File: src/rtl/servo_ramp.sv
// ----------------------------------------------------------------------------
// servo_ramp
//
// Slew-rate limiter placed directly in front of the servo PWM generator.
// A target position arrives over a valid/ready handshake. The output
// position then moves toward it by at most STEP codes per PWM frame.
// Position updates happen only on the frame-boundary tick, so the generator
// never sees its pulse width change in the middle of a pulse.
//
// The block keeps its own frame counter. That counter runs in lockstep with
// the generator's counter because both share the clock, reset, enable and
// period.
//
// Parameters
//   TCLK    clock period in ns (must match the generator)
//   TDUT    PWM frame period in ns (must match the generator); NDUT = TDUT/TCLK
//   DATA_W  position width
//   STEP    maximum position change per frame, 1 .. 2**DATA_W-1
//   INIT    position loaded at reset
//   POS_MIN / POS_MAX  target clamp bounds (present only with the macro below)
//
// Ports
//   clk        clock
//   rst_       asynchronous active-low reset
//   ena        frame-counter enable (same signal the generator receives)
//   tgt        target position
//   tgt_valid  tgt is valid
//   tgt_ready  block can accept a target (combinational from state and rst_)
//   pos        current position, feeds the generator's pos input
//   busy       ramp in progress
//   done       one-cycle pulse when pos reaches the target
//
// Configuration
//   SERVO_RAMP_LIMIT_EN  when defined, an accepted target is clamped to
//                        [POS_MIN, POS_MAX]; INIT must lie inside that range.
//                        When undefined, the target is used unchanged.
// ----------------------------------------------------------------------------
module servo_ramp #(
    parameter int TCLK    = 20,
    parameter int TDUT    = 20_000_000,
    parameter int DATA_W  = 8,
    parameter int STEP    = 4,
    parameter int INIT    = 2 ** (DATA_W - 1)
`ifdef SERVO_RAMP_LIMIT_EN
    ,
    parameter int POS_MIN = 0,
    parameter int POS_MAX = 2 ** DATA_W - 1
`endif
) (
    input  logic              clk,
    input  logic              rst_,
    input  logic              ena,
    input  logic [DATA_W-1:0] tgt,
    input  logic              tgt_valid,
    output logic              tgt_ready,
    output logic [DATA_W-1:0] pos,
    output logic              busy,
    output logic              done
);

    localparam int NDUT  = TDUT / TCLK;
    localparam int CNT_W = (NDUT > 1) ? $clog2(NDUT) : 1;

    localparam logic [CNT_W-1:0]         CNT_LAST = CNT_W'(NDUT - 1);
    localparam logic [DATA_W-1:0]        INIT_W   = DATA_W'(INIT);
    localparam logic [DATA_W-1:0]        STEP_W   = DATA_W'(STEP);
    // One extra bit keeps +/-STEP representable for any legal STEP.
    localparam logic signed [DATA_W:0]   STEP_S   = (DATA_W + 1)'(STEP);

`ifdef SERVO_RAMP_LIMIT_EN
    localparam logic [DATA_W-1:0] MIN_W = DATA_W'(POS_MIN);
    localparam logic [DATA_W-1:0] MAX_W = DATA_W'(POS_MAX);
`endif

    typedef enum logic {
        IDLE = 1'b0,
        RAMP = 1'b1
    } state_t;

    state_t            state;
    logic [CNT_W-1:0]  count;
    logic [DATA_W-1:0] tgt_q;
    logic              tick;
    logic              accept;
    logic [DATA_W:0]   step_res;

    // ------------------------------------------------------------------------
    // Target saturation applied on accept.
    // ------------------------------------------------------------------------
    function automatic logic [DATA_W-1:0] clamp_tgt(input logic [DATA_W-1:0] t);
`ifdef SERVO_RAMP_LIMIT_EN
        if (t < MIN_W)
            return MIN_W;
        else if (t > MAX_W)
            return MAX_W;
        else
            return t;
`else
        return t;
`endif
    endfunction

    // ------------------------------------------------------------------------
    // One frame's move toward dst.
    // MSB of the result flags arrival. The remaining bits are the new position.
    // The difference is taken in DATA_W+1 signed bits, so it cannot overflow.
    // A full step is taken only when |d| > STEP. That condition guarantees
    // that pos +/- STEP stays strictly between pos and dst, so the position
    // can neither wrap nor overshoot.
    // ------------------------------------------------------------------------
    function automatic logic [DATA_W:0] step_toward(input logic [DATA_W-1:0] cur,
                                                    input logic [DATA_W-1:0] dst);
        logic signed [DATA_W:0] d;
        d = $signed({1'b0, dst}) - $signed({1'b0, cur});
        if (d > STEP_S)
            return {1'b0, cur + STEP_W};
        else if (d < -STEP_S)
            return {1'b0, cur - STEP_W};
        else
            return {1'b1, dst};
    endfunction

    // ------------------------------------------------------------------------
    // Frame counter: mirrors the generator's counter, and the tick marks its
    // last cycle.
    // ------------------------------------------------------------------------
    always_ff @(posedge clk or negedge rst_) begin
        if (!rst_)
            count <= '0;
        else if (ena)
            count <= (count == CNT_LAST) ? '0 : count + CNT_W'(1);
    end

    assign tick      = ena && (count == CNT_LAST);
    assign tgt_ready = rst_ && (state == IDLE);
    assign accept    = tgt_valid && tgt_ready;
    assign step_res  = step_toward(pos, tgt_q);

    // ------------------------------------------------------------------------
    // Target capture: data only, so no reset is applied here.
    // ------------------------------------------------------------------------
    always_ff @(posedge clk) begin
        if (accept)
            tgt_q <= clamp_tgt(tgt);
    end

    // ------------------------------------------------------------------------
    // Ramp FSM with registered pos/busy/done.
    // A tick that coincides with an accept is ignored, because the FSM is
    // still in IDLE on that edge. The first move therefore lands on the
    // following tick.
    // ------------------------------------------------------------------------
    always_ff @(posedge clk or negedge rst_) begin
        if (!rst_) begin
            state <= IDLE;
            pos   <= INIT_W;
            busy  <= 1'b0;
            done  <= 1'b0;
        end else begin
            done <= 1'b0;
            case (state)
                IDLE: begin
                    if (accept) begin
                        state <= RAMP;
                        busy  <= 1'b1;
                    end
                end
                RAMP: begin
                    if (tick) begin
                        pos <= step_res[DATA_W-1:0];
                        if (step_res[DATA_W]) begin
                            state <= IDLE;
                            busy  <= 1'b0;
                            done  <= 1'b1;
                        end
                    end
                end
                default: begin
                    state <= IDLE;
                    busy  <= 1'b0;
                end
            endcase
        end
    end

endmodule

File: config.mk
export PLATFORM = asap7
export DESIGN_NAME = servo_ramp
export DESIGN_NICKNAME = d
export VERILOG_FILES = /design/src/rtl/servo_ramp.sv
export SDC_FILE = /design/constraint.sdc
export NUM_CORES = 1
export LEC_CHECK = 0
export BUFFER_PORTS_ARGS = -buffer_cell BUFx2_ASAP7_75t_R
export CAP_MARGIN = 0
export CORE_AREA = 1 1 10.9 11.1
export CORNER = WC
export CTS_CLUSTER_DIAMETER = 10
export DETAILED_ROUTE_END_ITERATION = 6
export DIE_AREA = 0 0 11.9 12.1
export GPL_TIMING_DRIVEN = 0
export PLACE_DENSITY = 0.67
export REMOVE_ABC_BUFFERS = 1
export SYNTH_ARGS = -nofsm -noshare
export SYNTH_HDL_FRONTEND = slang
export SYNTH_SLANG_ARGS = --single-unit
File: constraint.sdc
# times in ps, capacitances in fF
create_clock -name clk -period 850 [get_ports clk]
set_clock_uncertainty 10 [all_clocks]
set_input_delay 85 -clock clk [delete_from_list [all_inputs] [get_ports clk]]
set_output_delay 85 -clock clk [all_outputs]
set_load 1 [all_outputs]
==> summary.md, run 1 <==
| Metric | Value |
|---|---|
| Pre-CTS WS | `125 ps` |
| Top-area cell type share of the netlist area | `0.309` |
| Cts hold-fix bufs | `0` |
| H-tree depth | `2` |
| Slew headroom | `0.295` |
| DR vias | `2608` |
| Synth Register Bits | `39` |
| Cell accounting for the most synthesized area | `DFFASRHQNx1` |
| Fillers | `504` |
| Cell Count, Final, Fillers Out | `between 300 and 400` |
| WHS | `roughly 15 ps` |
| Cell Area, Synth | `38.0 um2` |
| DR vias/cell | `6.72` |
| DP Wirelength | `between 500 and 600 um` |
| Die ar. | `between 100 and 150 um2` |
| Async S/R FF share, synth | `0.795` |
| Detail Route Antenna Nets | `0` |
| Required @ worst endpoint | `between 900 and 1000 ps` |
| Hold Vio Cnt, Final | `0` |
| Post-Synthesis Cells | `roughly 260` |
| Worst-margin pin slew | `around 230 ps` |
| CTS Buffer Depth | `2` |
| Peak VDD IR | `0.000870 V` |
| Die X | `roughly 12 um` |
| Total Nets Final | `approximately 330` |
| Pwr Density | `2170 nW/um2` |
| Min-Delay Path Class | `in2reg` |
| Startpoint Class | `register` |
| Initial core utilization | `0.387` |
| Syn Area/Cell | `roughly 0.15 um2` |
| Fmax | `about 1400 MHz` |
| Setup tns final | `0 ps` |
| RSZ-0062 raised after global routing | `false` |
| Synth warn | `1` |
| Clk sinks | `39` |
| First-pass GRT wire length | `approximately 1100 um` |
| 1st-iter DRT viols | `37` |
| Status | `finished, final reports clean` |
| Setup ws final | `119 ps` |
| Layout cell share with drive strength beyond 1 | `0.385` |
| Crit path largest cell delay | `roughly 170 ps` |
| Final Slew Violations | `0` |
| Crit end category | `register` |
| Commonest cells in the netlist | `DFFASRHQNx1 (31), INVx1 (22), AND2x2 (21)` |
| # diodes | `0` |
| Ports | `23` |
| DRC | `0` |
| Total congestion overflow | `0` |
| Crit-path max FO | `15` |
| Port bufs | `22` |
| Synth top area cells | `DFFASRHQNx1 (31%), XNOR2x2 (6.3%), DFFHQNx1 (6.1%), AND2x2 (4.8%), XOR2x2 (4.6%)` |
| Critical path type | `reg2reg` |
| Distinct cells, synth | `41` |
| Arrival time at the worst endpoint | `about 790 ps` |
| Worst-path clk slew | `~64 ps` |
| # setup viols final | `0` |
| Primary FF master, synth | `DFFASRHQNx1` |
| Slowest CP cell | `DFFASRHQNx1` |
| Count leader, synth | `DFFASRHQNx1` |
| Final Critical Period | `roughly 730 ps` |
| Leak Pwr | `481 nW` |
| Sequential area share after synthesis | `0.370` |
| Gr usage total | `0.0616` |
| TritonCTS clock tree | `built` |
| Placed cell count | `between 300 and 400` |
| Die Y | `roughly 12 um` |
| Utilization after layout | `0.439` |
| Area Growth Syn to Fin | `13.3%` |
| Final wirelength | `between 600 and 700 um` |
| CTS Root Cell | `BUFx2` |
| Row Count | `37` |
| PostCTS Resize Cnt | `0` |
| Num CTS Buffers | `5` |
| WL/cell | `approximately 1.8 um` |
| Initial DRT Pass Iterations | `4` |
| Core Area | `between 90 and 100 um2` |
| Setup Buffers After CTS | `0` |
| Worst-Skew Late Latency | `roughly 85 ps` |
| Period Utilization, post-route | `0.860` |
| Pin count of the biggest net entering global routing | `34` |
| Cell Chain, Critical Path | `XNOR2x2 > AND2x2 > OA211x2 > AO211x2 > XOR2x2 > OR5x1 > NAND2x2 > AND3x1 > OA21x2` |
| Vias in the first global route | `2356` |
| Max-Cap Viols | `0` |
| GPL Wtd Cong | `approximately 0.53` |
## stage by stage
stage / area (um2) / total power [mW]
final: 43.1 / 0.0933
after global routing: 43.1 / 0.0967
after CTS: 43.1 / 0.0937
after detailed placement: 42.4 / 0.0695
after global placement: 42.4 / 0.0689
after floorplan: 38.6 / 0.0658
## state kept, by name (all words and copies together) (netlist names)
| signal | flops |
|---|---|
| done | 1 |
| state | 1 |
| count | 20 |
| pos | 8 |
| tgt_q | 8 |
| busy | 1 |
## final timing paths
check / startpoint / to / slack [ps] / cells after the start
setup / recovery: pos[2] / pos[0] / 119 / 9
hold / removal: tgt[4] / tgt_q[4] / 15 / 2
hold reg to reg: busy / busy / 72 / 1
setup reg to reg: pos[2] / pos[0] / 119 / 9
max in group asynchronous: rst_ / pos[7] / 704 / 1
min in group asynchronous: rst_ / pos[6] / 21 / 1
## cell usage in the layout (no fill, tap or decap), drive strengths merged
cell	netlist	final
OR5	4	4
XNOR2	18	18
OA211	11	11
AO211	2	2
AO21	12	12
OAI21	12	12
DFFHQN	8	8
AOI21	4	4
OR4	11	11
TIEHI	1	31
NOR2	7	7
AO222	1	1
AO31	2	2
AND4	4	4
DFFASRHQN	31	31
OR3	13	13
OA222	1	1
AOI22	1	1
OA21	7	7
XOR2	11	11
MAJ	3	3
OA22	2	2
AO22	2	2
AND3	15	15
AO32	1	1
AO221	2	2
NOR3	2	2
INV	24	26
BUF	8	28
OA31	2	2
AOI211	2	2
OR2	7	7
NAND2	9	9
AND2	22	22
## logic make-up (layout without fill, tap and decap cells)
| family | count (synthesis) | count (layout) | share of synthesized area |
|---|---|---|---|
| xor+xnor | 29 | 29 | 0.123 |
| flops | 39 | 39 | 0.370 |
| other cells | 1 | 31 | 0.00115 |
| buf+inv | 32 | 54 | 0.0483 |
| simple gates | 94 | 94 | 0.234 |
| compound gates | 64 | 64 | 0.213 |
| fa+ha+maj | 3 | 3 | 0.0103 |
## layout make-up
cell class,count,area (um2),area share
clock buffers,6,0.569,0.0132
clock inverters,2,0.175,0.00406
inverters,24,1.08,0.0250
multi-input cells,190,22.1,0.512
flip-flops and latches,39,14.1,0.327
well taps,74,2.16,0.0501
tie cells,31,1.36,0.0315
repair buffers,22,1.60,0.0372
## per-layer routing
layer	GRT usage	vias up	wire length, um
M1	-	992	-
M2	0.154	1494	295
M3	0.114	105	330
M4	0.0196	17	54
M5	0.0151	0	11
M6	0	0	0
M7	0	-	0
## critical path: cells and delay by family (launching register included)
| kind | cells | cell delay (ps) |
|---|---|---|
| compound gates | 3 | 140 |
| xor+xnor | 2 | 133 |
| flops | 1 | 175 |
| simple gates | 4 | 252 |
## power by group
part | switching, mW | internal [mW] | leakage [nW]
Combinational | 0.00705 | 0.0109 | 376
Clock | 0.0154 | 0.00969 | 11.8
Sequential | 0.00645 | 0.0433 | 93.7
Total | 0.0289 | 0.0639 | 481
(Power assumes the default switching activity.)
==> run 2, diff against run 1 <==
Settings changed: PLACE_DENSITY 0.67 to 0.69, RECOVER_POWER set to 100.
Clock period 850 ps to 940 ps, I/O delays scaled along.
==> summary.md, run 2 (synthesis gave the netlist of run 1 again) <==
| Metric | Value |
|---|---|
| # setup viols final | `0` |
| Fmax | `between 1000 and 1500 MHz` |
| RSZ-0062 raised after global routing | `false` |
| Hold Path Stages | `2` |
| Initial DRT Pass Iterations | `4` |
| Area Growth Syn to Fin | `12.9%` |
| Worst-path clk slew | `about 67 ps` |
| Worst Path Buf+Inv | `0` |
| Pre-CTS WS | `214 ps` |
| Arrival time at the worst endpoint | `about 800 ps` |
| Initial core utilization | `0.387` |
| Peak VDD IR | `0.000667 V` |
| Pin count of the biggest net entering global routing | `34` |
| DRC | `0` |
| # diodes | `0` |
| TritonCTS clock tree | `built` |
| Cell Chain, Critical Path | `XNOR2x2 > AND2x2 > OA211x2 > AO211x2 > XOR2x2 > OR5x1 > NAND2x1 > AND3x1 > OA21x2` |
| CTS Buffer Depth | `2` |
| Vias in the first global route | `between 2000 and 2500` |
| Ports | `23` |
| Worst hold endpoint | `tgt_q[4]` |
| Port bufs | `22` |
| Design area | `42.9 um2` |
| DP Wirelength | `between 500 and 600 um` |
| Crit-path max FO | `15` |
| Detail Route Antenna Nets | `0` |
| HP Start | `tgt[4]` |
| Die Y | `between 10 and 15 um` |
| Max-Cap Viols | `0` |
| Setup Buffers After CTS | `0` |
| DR vias | `2561` |
| Slew headroom | `0.311` |
| Fillers | `approximately 500` |
| Final Slew Violations | `0` |
| Num CTS Buffers | `5` |
| Core Area | `between 90 and 100 um2` |
| Total Nets Final | `between 300 and 400` |
| Delay-heaviest family, CP | `simple AND/OR/NAND/NOR gates` |
| Most frequent cells in the layout | `DFFASRHQNx1 (31), TIEHIx1 (31), BUFx2 (27)` |
| DR vias/cell | `approximately 6.6` |
| Gr usage total | `0.0616` |
| Hold Vio Cnt, Final | `0` |
| Largest Register | `count` |
| Total power | `between 0.08 and 0.09 mW` |
| Area after DPL | `between 40 and 50 um2` |
| Crit end category | `register` |
| PostCTS Resize Cnt | `0` |
| WHS | `approximately 23 ps` |
| R2r startpoint | `pos[2]` |
| Max FFs per register | `20` |
| R2R cell count | `9` |
| CTS Root Cell | `BUFx2` |
| Crit path largest cell delay | `between 150 and 200 ps` |
| H-tree depth | `2` |
| WL/cell | `around 1.8 um` |
| Min-Delay Path Class | `in2reg` |
| Clk sinks | `39` |
| 1st-iter DRT viols | `60` |
| Layout cell share with drive strength beyond 1 | `0.379` |
| Total congestion overflow | `0` |
| R2R Setup Slk | `184 ps` |
| Final Critical Period | `approximately 760 ps` |
| Die ar. | `about 140 um2` |
| Critical path type | `reg2reg` |
| Setup tns final | `0 ps` |
| Startpoint Class | `register` |
| Status | `finished, final reports clean` |
| Critical R2R Capture | `pos[0]` |
| Worst-margin pin slew | `approximately 220 ps` |
| Cts hold-fix bufs | `0` |
| Largest regs | `count: 20 flops, pos: 8 flops, tgt_q: 8 flops` |
| Pwr Density | `about 1900 nW/um2` |
| Slowest CP cell | `DFFASRHQNx1` |
| GPL Wtd Cong | `about 0.52` |
| Period Utilization, post-route | `0.805` |
| Required @ worst endpoint | `roughly 1000 ps` |
| Worst-Skew Late Latency | `approximately 85 ps` |
| Final wirelength | `between 600 and 700 um` |
| Die X | `about 12 um` |
| Row Count | `37` |
| Leak Pwr | `between 400 and 500 nW` |
| Setup ws final | `between 150 and 200 ps` |
| First-pass GRT wire length | `between 1000 and 1500 um` |
run 2: cell count changes in the layout (fill, tap and decap cells not counted), sizes merged:
cell | before | now
INV | 26 | 27
BUF | 28 | 27
run 2: worst max path at each step:
stage | start | to | slack (ps) | depth (start not counted)
after floorplan | pos[2] | pos[1] | 264 | 9
after global placement | pos[2] | pos[1] | 221 | 9
after CTS | pos[2] | pos[0] | 209 | 9
after detailed placement | pos[2] | pos[0] | 214 | 9
final | pos[2] | pos[0] | 184 | 9
after global routing | pos[2] | pos[0] | 165 | 9
run 2: where the power goes:
part           total, mW  switching, mW  internal (mW)
Combinational     0.0165        0.00625        0.00990
Clock             0.0204         0.0145        0.00590
Sequential        0.0451        0.00580         0.0392
Total             0.0819         0.0265         0.0550
run 2: layout make-up:
| cell class | instances | area, um2 | area share |
|---|---|---|---|
| Tap cell | 74 | 2.16 | 0.0503 |
| Clock buffer | 5 | 0.365 | 0.00849 |
| Clock inverter | 3 | 0.292 | 0.00679 |
| Inverter | 24 | 1.06 | 0.0248 |
| Sequential cell | 39 | 14.1 | 0.328 |
| Tie cell | 31 | 1.36 | 0.0316 |
| Timing Repair Buffer | 22 | 1.60 | 0.0374 |
| Multi-Input combinational cell | 190 | 22.0 | 0.513 |
run 2: per-stage QoR:
step | util | std cells
2_1_floorplan | - | 284
3_3_place_gp | 0.431 | 380
3_5_place_dp | 0.431 | 380
4_1_cts | 0.438 | 388
5_1_grt | 0.437 | 388
6_report | 0.437 | 388
run 2: worst register-to-register path, stage delays in order (launching register included):
cell,delay [ps]
DFFASRHQNx1,175
XNOR2x2,91
AND2x2,35
OA211x2,54
AO211x2,45
XOR2x2,43
OR5x1,93
NAND2x1,74
AND3x1,77
OA21x2,42
run 2: layer usage:
metal,up-vias,track usage,wire (um)
M7,-,0,0
M6,0,0,0
M1,994,-,-
M5,0,0.0168,14
M2,1450,0.143,288
M4,13,0.0182,50
M3,104,0.123,332
==> run 3, diff against run 2 <==
Settings changed: ABC_AREA set to 1, CORE_AREA 1 1 10.9 11.1 to 1 1 11.7 11.9, DIE_AREA 0 0 11.9 12.1 to 0 0 12.7 12.9.
Clock period 940 ps to 729 ps, I/O delays scaled along.
==> summary.md, run 3 <==
| Metric | Value |
|---|---|
| Commonest non-fill, non-tap cell in the layout | `NOR2x1` |
| Count leader, synth | `NOR2x1` |
| WHS | `approximately 21 ps` |
| Die Y | `12.9 um` |
| Final Critical Period | `roughly 640 ps` |
| Core Area | `between 100 and 150 um2` |
| RSZ-0062 raised after global routing | `false` |
| Worst-path clk slew | `37 ps` |
| # setup viols final | `0` |
| Cell Area, Synth | `between 40 and 50 um2` |
| Pwr Density | `approximately 2100 nW/um2` |
| CTS Root Cell | `BUFx4` |
| Crit end category | `register` |
| Synth Register Bits | `39` |
| Max FFs per register | `20` |
| Layout cell share with drive strength beyond 1 | `0.207` |
| DR vias | `~3000` |
| Distinct cells, synth | `32` |
| Detail Route Antenna Nets | `0` |
| Post-Synthesis Cells | `about 360` |
| R2r startpoint | `pos[2]` |
| Die ar. | `164 um2` |
| TritonCTS clock tree | `built` |
| Largest regs | `count: 20 flops, pos: 8 flops, tgt_q: 8 flops` |
| CTS Buffer Depth | `2` |
| First-pass GRT wire length | `between 1000 and 1500 um` |
| Pint | `roughly 0.075 mW` |
| Most frequent cells in the layout | `NOR2x1 (53), INVx1 (50), NAND2x1 (48)` |
| Min-Delay Path Class | `in2async` |
| Final wirelength | `~730 um` |
| Slew headroom | `0.317` |
| WL/cell | `1.49 um` |
| Total Nets Final | `421` |
| Period Utilization, post-route | `0.881` |
| Initial core utilization | `0.387` |
| Vias in the first global route | `roughly 2900` |
| Arrival time at the worst endpoint | `682 ps` |
| Comb pwr share | `0.202` |
| Pin count of the biggest net entering global routing | `33` |
| Setup tns final | `0 ps` |
| R2R Setup Slk | `just under 90 ps` |
| Placed cell count | `482` |
| Area Growth Syn to Fin | `12.2%` |
| # diodes | `0` |
| Top-area cell type share of the netlist area | `0.264` |
| Row Count | `40` |
| Critical path type | `reg2reg` |
| Max-Cap Viols | `0` |
| Synth top area cells | `DFFASRHQNx1 (26%), NOR2x1 (10%), NAND2x1 (9.2%), XOR2x2 (9.0%), OAI21x1 (8.4%)` |
| Total congestion overflow | `0` |
| Leak Pwr | `a little over 600 nW` |
| Clk sinks | `39` |
| Startpoint Class | `register` |
| Hold Vio Cnt, Final | `0` |
| Largest Register | `count` |
| Seq pwr share | `0.470` |
| Fmax | `1560 MHz` |
| R2R cell count | `13` |
| Port bufs | `22` |
| 1st-iter DRT viols | `60` |
| H-tree depth | `2` |
| DRC | `0` |
| Die X | `between 10 and 15 um` |
| Peak VDD IR | `between 0.001 and 0.0015 V` |
| Status | `finished, final reports clean` |
| Synth warn | `1` |
| Gr usage total | `0.0577` |
| Async S/R FF share, synth | `0.795` |
| Net Sw Power | `0.0310 mW` |
| Cts hold-fix bufs | `0` |
| CP Launch Point | `pos[2]` |
| Final Slew Violations | `0` |
| Setup ws final | `86.8 ps` |
| Clock power share | `0.328` |
| Required @ worst endpoint | `768 ps` |
| Setup Buffers After CTS | `0` |
| Crit-path max FO | `6` |
| Worst-margin pin slew | `around 220 ps` |
| Sw frac | `0.291` |
| DP Wirelength | `roughly 600 um` |
| Pre-CTS WS | `~130 ps` |
| Primary FF master, synth | `DFFASRHQNx1` |
| Worst-Skew Late Latency | `slightly above 80 ps` |
| Num CTS Buffers | `5` |
| Sequential area share after synthesis | `0.317` |
| Syn Area/Cell | `around 0.12 um2` |
| Total power | `between 0.1 and 0.15 mW` |
| Cell accounting for the most synthesized area | `DFFASRHQNx1` |
| DR vias/cell | `about 6` |
| Cell Count, Final, Fillers Out | `490` |
| Commonest cells in the netlist | `NOR2x1 (53), INVx1 (47), NAND2x1 (47)` |
| Ports | `23` |
| Initial DRT Pass Iterations | `2` |
| PostCTS Resize Cnt | `0` |
| GPL Wtd Cong | `roughly 0.53` |
==> run 3: logic make-up after synthesis <==
group | count (synthesis) | synth area share
simple gates | 151 | 0.309
compound gates | 71 | 0.178
buf+inv | 61 | 0.0721
flops | 39 | 0.317
xor+xnor | 34 | 0.123
other cells | 1 | 0.000984
==> run 3: power groups by stage <==
stage          sequential, mW  combinational (mW)  clock (mW)
6_report               0.0501              0.0216      0.0349
5_1_grt                0.0504              0.0230      0.0374
4_1_cts                0.0502              0.0217      0.0355
3_3_place_gp           0.0513              0.0214           0
3_5_place_dp           0.0514              0.0216           0
2_1_floorplan          0.0509              0.0186           0
==> run 3: path summary, 6_finish.rpt <==
path | endpoint
setup / recovery | busy
hold / removal | count[16]
setup reg to reg | busy
hold reg to reg | busy
max in group asynchronous | pos[7]
min in group clk | tgt_q[0]
==> run 3: area by class of cell <==
type	instances	area, um2
tap	80	2.33
fill	616	65.0
inverter	54	2.48
multi-input combinational	256	27.1
clock buffer	7	0.889
clock inverter	1	0.0729
sequential	39	14.1
tie	31	1.36
timing repair buffer	22	1.60
==> run 3: per-layer routing <==
metal,vias up,wire (um),track usage
M6,0,0,0
M2,1612,272,0.121
M3,106,401,0.131
M7,-,0,0
M4,21,38,0.0139
M5,0,17,0.0121
M1,1203,-,-
==> run 3: critical path, cell delays in order, from the launching register on <==
cell         delay, ps
DFFASRHQNx1        121
INVx1               69
NOR2x1              50
AOI21x1             28
OAI21x1             27
AOI21x1             38
NOR2x1              25
OAI21x1             39
INVx2               26
AOI21x1             39
NOR2x2              45
NAND2x1             52
INVx4               20
OAI21x1             19
==> run 3: stage by stage <==
step / utilization / instance area [um2]
after global routing: 0.434 / 49.9
final: 0.434 / 49.9
after detailed placement: 0.428 / 49.1
after global placement: 0.428 / 49.1
after floorplan: - / 45.2
after CTS: 0.436 / 50.1
